## src/rtl/dvi_encoder.sv

```systemverilog
// DVI TMDS encoder: expands 4-bit RGB to 8 bits and emits three 10-bit TMDS symbols.
// Stage 1 builds the transition-minimised q_m; stage 2 applies DC balancing or control tokens.
module dvi_encoder #(
    parameter bit HSYNC_ACTIVE_LOW = 1'b1,
    parameter bit VSYNC_ACTIVE_LOW = 1'b1
) (
    input  logic       clk,
    input  logic       reset,
    input  logic [3:0] vga_r,
    input  logic [3:0] vga_g,
    input  logic [3:0] vga_b,
    input  logic       vga_hsync,
    input  logic       vga_vsync,
    input  logic       vga_de,
    output logic [9:0] tmds_ch0,
    output logic [9:0] tmds_ch1,
    output logic [9:0] tmds_ch2
);

    localparam logic [9:0] TokCtl00 = 10'b1101010100;
    localparam logic [9:0] TokCtl01 = 10'b0010101011;
    localparam logic [9:0] TokCtl10 = 10'b0101010100;
    localparam logic [9:0] TokCtl11 = 10'b1010101011;

    function automatic logic [3:0] popcount8(input logic [7:0] v);
        logic [3:0] n;
        n = 4'd0;
        for (int i = 0; i < 8; i++) begin
            n = n + {3'd0, v[i]};
        end
        return n;
    endfunction

    function automatic logic [8:0] transition_min(input logic [7:0] d);
        logic [3:0] n1;
        logic       use_xnor;
        logic [8:0] qm;
        n1       = popcount8(d);
        use_xnor = (n1 > 4'd4) || ((n1 == 4'd4) && !d[0]);
        qm       = '0;
        qm[0]    = d[0];
        for (int i = 1; i < 8; i++) begin
            qm[i] = use_xnor ? ~(qm[i-1] ^ d[i]) : (qm[i-1] ^ d[i]);
        end
        qm[8] = ~use_xnor;
        return qm;
    endfunction

    // Returns {next_cnt, symbol}; diff is N1 - N0 of q_m[7:0].
    function automatic logic [15:0] balance(input logic [8:0] qm, input logic signed [5:0] cnt);
        logic [3:0]        n1;
        logic signed [5:0] diff;
        logic signed [5:0] bias;
        logic signed [5:0] cnt_n;
        logic [9:0]        sym;
        n1   = popcount8(qm[7:0]);
        diff = $signed({1'b0, n1, 1'b0}) - 6'sd8;
        bias = qm[8] ? 6'sd2 : 6'sd0;
        if ((cnt == 6'sd0) || (n1 == 4'd4)) begin
            sym   = {~qm[8], qm[8], (qm[8] ? qm[7:0] : ~qm[7:0])};
            cnt_n = qm[8] ? (cnt + diff) : (cnt - diff);
        end else if (((cnt > 6'sd0) && (n1 > 4'd4)) || ((cnt < 6'sd0) && (n1 < 4'd4))) begin
            sym   = {1'b1, qm[8], ~qm[7:0]};
            cnt_n = cnt + bias - diff;
        end else begin
            sym   = {1'b0, qm[8], qm[7:0]};
            cnt_n = cnt + diff - (6'sd2 - bias);
        end
        return {cnt_n, sym};
    endfunction

    function automatic logic [9:0] control_token(input logic [1:0] ctl);
        logic [9:0] tok;
        unique case (ctl)
            2'b00:   tok = TokCtl00;
            2'b01:   tok = TokCtl01;
            2'b10:   tok = TokCtl10;
            default: tok = TokCtl11;
        endcase
        return tok;
    endfunction

    // Channel order matches the outputs: 0 = blue, 1 = green, 2 = red.
    logic [2:0][7:0] pix;
    logic            hsync_act;
    logic            vsync_act;

    assign pix[0]    = {vga_b, vga_b};
    assign pix[1]    = {vga_g, vga_g};
    assign pix[2]    = {vga_r, vga_r};
    assign hsync_act = HSYNC_ACTIVE_LOW ? ~vga_hsync : vga_hsync;
    assign vsync_act = VSYNC_ACTIVE_LOW ? ~vga_vsync : vga_vsync;

    logic [2:0][8:0] qm_d, qm_q;
    logic            de_q, hsync_q, vsync_q;

    always_comb begin
        qm_d = '0;
        for (int c = 0; c < 3; c++) begin
            qm_d[c] = transition_min(pix[c]);
        end
    end

    always_ff @(posedge clk) begin
        if (reset) begin
            qm_q    <= '0;
            de_q    <= 1'b0;
            hsync_q <= 1'b0;
            vsync_q <= 1'b0;
        end else begin
            qm_q    <= qm_d;
            de_q    <= vga_de;
            hsync_q <= hsync_act;
            vsync_q <= vsync_act;
        end
    end

    logic [2:0][9:0] sym_d, sym_q;
    logic [2:0][5:0] cnt_d, cnt_q;

    always_comb begin
        sym_d = '0;
        cnt_d = '0;
        for (int c = 0; c < 3; c++) begin
            if (de_q) begin
                {cnt_d[c], sym_d[c]} = balance(qm_q[c], $signed(cnt_q[c]));
            end else begin
                cnt_d[c] = '0;
                sym_d[c] = TokCtl00;
            end
        end
        // Only the blue channel carries the sync controls during blanking.
        if (!de_q) begin
            sym_d[0] = control_token({vsync_q, hsync_q});
        end
    end

    always_ff @(posedge clk) begin
        if (reset) begin
            sym_q <= {3{TokCtl00}};
            cnt_q <= '0;
        end else begin
            sym_q <= sym_d;
            cnt_q <= cnt_d;
        end
    end

    assign tmds_ch0 = sym_q[0];
    assign tmds_ch1 = sym_q[1];
    assign tmds_ch2 = sym_q[2];

endmodule

```

## config.mk

```make
export PLATFORM = asap7
export DESIGN_NAME = dvi_encoder
export DESIGN_NICKNAME = d
export VERILOG_FILES = /design/src/rtl/dvi_encoder.sv
export SDC_FILE = /design/constraint.sdc
export NUM_CORES = 1
export LEC_CHECK = 0
export BUFFER_PORTS_ARGS = -buffer_cell BUFx2_ASAP7_75t_R
export CAP_MARGIN = 20
export CORE_MARGIN = 0.75
export CORE_UTILIZATION = 45
export CORNER = BC
export DETAILED_ROUTE_END_ITERATION = 8
export MAX_ROUTING_LAYER = M5
export PLACE_DENSITY = 0.67
export SYNTH_ARGS = -nofsm -noshare
export SYNTH_HDL_FRONTEND = slang
export SYNTH_SLANG_ARGS = --single-unit
```

## constraint.sdc

```tcl
# times in ps, capacitances in fF
create_clock -name clk -period 630 [get_ports clk]
set_clock_uncertainty 20 [all_clocks]
set_input_delay 0 -clock clk [delete_from_list [all_inputs] [get_ports clk]]
set_output_delay 0 -clock clk [all_outputs]
set_load 2 [all_outputs]
```

==> impl_results.md <==
- Synth area leader: DFFHQNx1
- Critical Path Start Type: flip-flop
- Num CTS Buffers: 9
- DRT iter0 DRCs: 126
- Relative slew slack: 0.351
- Total GRT Usage: 0.103
- Hold path depth: 6
- IO Pins: 47
- Vias: 5238
- Post-route antenna net violation count: 0
- Synth Flop Type: DFFHQNx1
- Share of the synthesized area in the top cell type: 0.275
- Largest net degree at the start of global routing: 36
- # DRC: 0
- Max H-tree Level: 3
- Input/output buffers: 46
- Distinct cell type count after synthesis: 49
- Critical path class: reg -> reg
- Congestion Overflow GR: 0
- Worst r2r path cells: 17
- P&R area growth vs syn: 16.3%
- Initial core utilization: 0.453
- Final WL: 1.32 mm
- Syn Nets: 667
- Core area: 176 µm²
- CTS root buffer: BUFx4
- Worst path arrival time: 616 ps
- Largest fanout on the critical path: 5
- Post-synthesis async set-or-reset flop share: 0
- Mapped Area: 79.7 µm²
- Cells along the critical path: FAx1, FAx1, INVx1, FAx1, INVx1, FAx1, OR3x1, AND2x2, INVx1, FAx1, FAx1, XOR2x2, AND3x1, XOR2x2, OR5x1, OA211x2, OAI21x1
- PostCTS Resize Cnt: 0
- CTS tree: built
- R2R Setup Slk: 34 ps
- Yosys reg bits: 75
- Post-layout util: 0.527
- Syn Inst Count: 617
- Setup TNS: 0 ps
- Hold Vio Cnt, Final: 0
- Worst-Skew Late Latency: 49 ps
- Routability-driven placement congestion ratio: 0.637
- Hold crit path type: in -> reg
- Number of cell rows: 49
- Area occupied by multi-input gates: 50.7 µm²
- CP endpoint kind: flip-flop
- Clock slew at reported path FFs: 22 ps
- CP max stage cell: FAx1
- Average wire per standard cell: 1.56 µm
- Die width: 14.8 µm
- Cell mode on critical path: FAx1
- Die height: 14.8 µm
- Largest cells by area after synthesis: DFFHQNx1 27%, XNOR2x2 12%, FAx1 8.5%
- DR vias/cell: 6.21
- Reg-to-Reg Start: qm_q[19]
- Final setup fails: 0
- Hold Path End: qm_q[13]
- Clock sink count: 75
- DR pass1 iterations: 4
- Status: complete, no violations
- Antenna diode count: 0
- Pwr/cell area: 12100 mW/mm²
- Global-route wire length before repair: 2.25 mm
- Sequential share of the synthesized area: 0.275
- Fin crit period: 596 ps
- Share of cells above drive strength 1: 0.488
- RSZ-0062 raised after global routing: no
- Vias in the first global route: 5148
- Leak: 0.0633 µW
- Sequential Area: 21.9 µm²
- Period utilization: 0.946
- Mapped Avg Cell Area: 0.129 µm²
- Finished layout cell area: 92.7 µm²
- Peak VDD IR: 2.97 mV
- Min-delay src: vga_g[2]
- Worst flop-to-flop path endpoint: cnt_q[17]
- Clock Tree Buf Depth: 2
- Max Clk Rate: 1680 MHz
- Area of the die: 219 µm²
- Fillers: 858
- Yosys warning total: 1
- Layout Nets: 791
- Slowest cell delay on critical path: 87 ps
- Detail Placement HPWL: 978 µm
- Pins over their slew limit: 0
- Maxcap violations: 0
- Worst-margin pin slew: 208 ps
- CP required: 650 ps
- Post-place instance area: 83.8 µm²
-- logic make-up (layout without fill, tap and decap cells) --
family | count (synthesis) | count (layout) | share of synthesized area
AOI/OAI and AO/OA | 99 | 99 | 0.146
DFF | 75 | 75 | 0.275
and+or+nand+nor | 174 | 174 | 0.202
adders and majority gates | 47 | 47 | 0.108
xor gates and xnor gates | 89 | 89 | 0.181
buffers and inverters | 133 | 262 | 0.0888
-- flip-flops by register name, indices dropped and copies added (netlist names) --
| register | flops |
|---|---|
| de_q | 1 |
| cnt_q | 15 |
| tmds_ch1 | 10 |
| hsync_q | 1 |
| tmds_ch2 | 10 |
| vsync_q | 1 |
| tmds_ch0 | 10 |
| qm_q | 27 |
-- metrics by stage --
stage / total power (µW) / hold slack (ps) / std cells / setup slack (ps)
final: 1120 / 2.57 / 844 / 33.8
after global placement: 977 / -10.9 / 737 / 36.9
after floorplan: 932 / -23.6 / 617 / 22.2
after detailed placement: 984 / -11.2 / 737 / 19.6
after global routing: 1160 / 0.236 / 844 / 9.53
after CTS: 1120 / 1.07 / 842 / 20.5
-- Yosys cell counts (2+ instances only) --
library cell	instances
OAI21x1	12
XNOR2x1	10
BUFx2	19
OAI22x1	2
INVx1	103
MAJx2	14
OA31x2	3
AND4x1	6
AOI21x1	7
XNOR2x2	60
FAx1	33
AND3x2	2
OR5x1	2
BUFx3	3
XOR2x2	19
AO221x1	2
AO31x2	2
AO21x1	26
OR4x1	4
AO22x1	2
NOR2x1	18
AO211x2	2
OR2x2	16
AND3x1	16
NAND2x1	41
OA21x2	18
OA211x2	16
AND2x2	45
AND5x1	2
DFFHQNx1	75
AO32x1	2
OR3x1	12
NOR3x1	4
BUFx4f	4
-- where the power goes --
group	total [µW]	switching [µW]	internal (µW)	leakage [µW]
Clock	126	80.2	45.4	0.00138
Sequential	236	25.3	211	0.0116
Combinational	758	358	400	0.0503
Total	1120	464	657	0.0633
-- how the worst max path moves through the flow --
| stage | depth (start not counted) | from | endpoint | slack, ps |
|---|---|---|---|---|
| after detailed placement | 15 | qm_q[1] | cnt_q[5] | 20 |
| after global placement | 15 | qm_q[1] | cnt_q[5] | 37 |
| after global routing | 17 | qm_q[19] | cnt_q[17] | 10 |
| after floorplan | 14 | qm_q[10] | cnt_q[11] | 22 |
| final | 17 | qm_q[19] | cnt_q[17] | 34 |
| after CTS | 15 | qm_q[1] | cnt_q[5] | 20 |
-- critical path, delay by kind of cell (launching register included) --
family,cells,cell delay [ps]
flops,1,48
xor+xnor,2,53
buf+inv,3,45
compound gates,2,34
fa+ha+maj,6,266
simple gates,4,119
-- what timing repair did --
| action | 4_1_cts | 5_1_grt |
|---|---|---|
| setup buffers | 0 | 2 |
| endpoints found under the setup margin | 0 | 1 |
| hold buffers | 89 | 0 |
| hold endpoints to repair | 42 | 0 |
-- final cells by class --
class | instances | area share
Clock buffer | 9 | 0.00991
Inverter | 106 | 0.0516
Sequential cell | 75 | 0.236
Multi-Input combinational cell | 409 | 0.547
Timing Repair Buffer | 140 | 0.111
Clock inverter | 7 | 0.0135
Tap cell | 98 | 0.0308
-- layout by cell type (no fill, tap or decap), types with 2 or more instances in the layout --
master and instances:
BUFx2 135, INVx1 103, DFFHQNx1 75, XNOR2x2 60, AND2x2 45, NAND2x1 41, FAx1 33, AO21x1 26
XOR2x2 19, NOR2x1 18, OA21x2 18, OR2x2 16, AND3x1 16, OA211x2 16, MAJx2 14, OR3x1 12
OAI21x1 12, XNOR2x1 10, BUFx4 9, AOI21x1 7, AND4x1 6, BUFx3 5, OR4x1 4, NOR3x1 4
INVx6 3, OA31x2 3, AND3x2 2, AND5x1 2, AO211x2 2, AO31x2 2, AO32x1 2, AO221x1 2
AO22x1 2, OR5x1 2, OAI22x1 2, INVx5 2
-- metal layers --
metal	wire length [µm]	up-vias	share of wire	global-route usage
M4	77	38	0.059	0.0222
M2	468	2886	0.36	0.157
M5	37	0	0.028	0.0203
M7	0	-	0	-
M6	0	0	0	-
M3	731	200	0.56	0.183
M1	-	2114	-	-
Power figures use the tool's default switching activity.
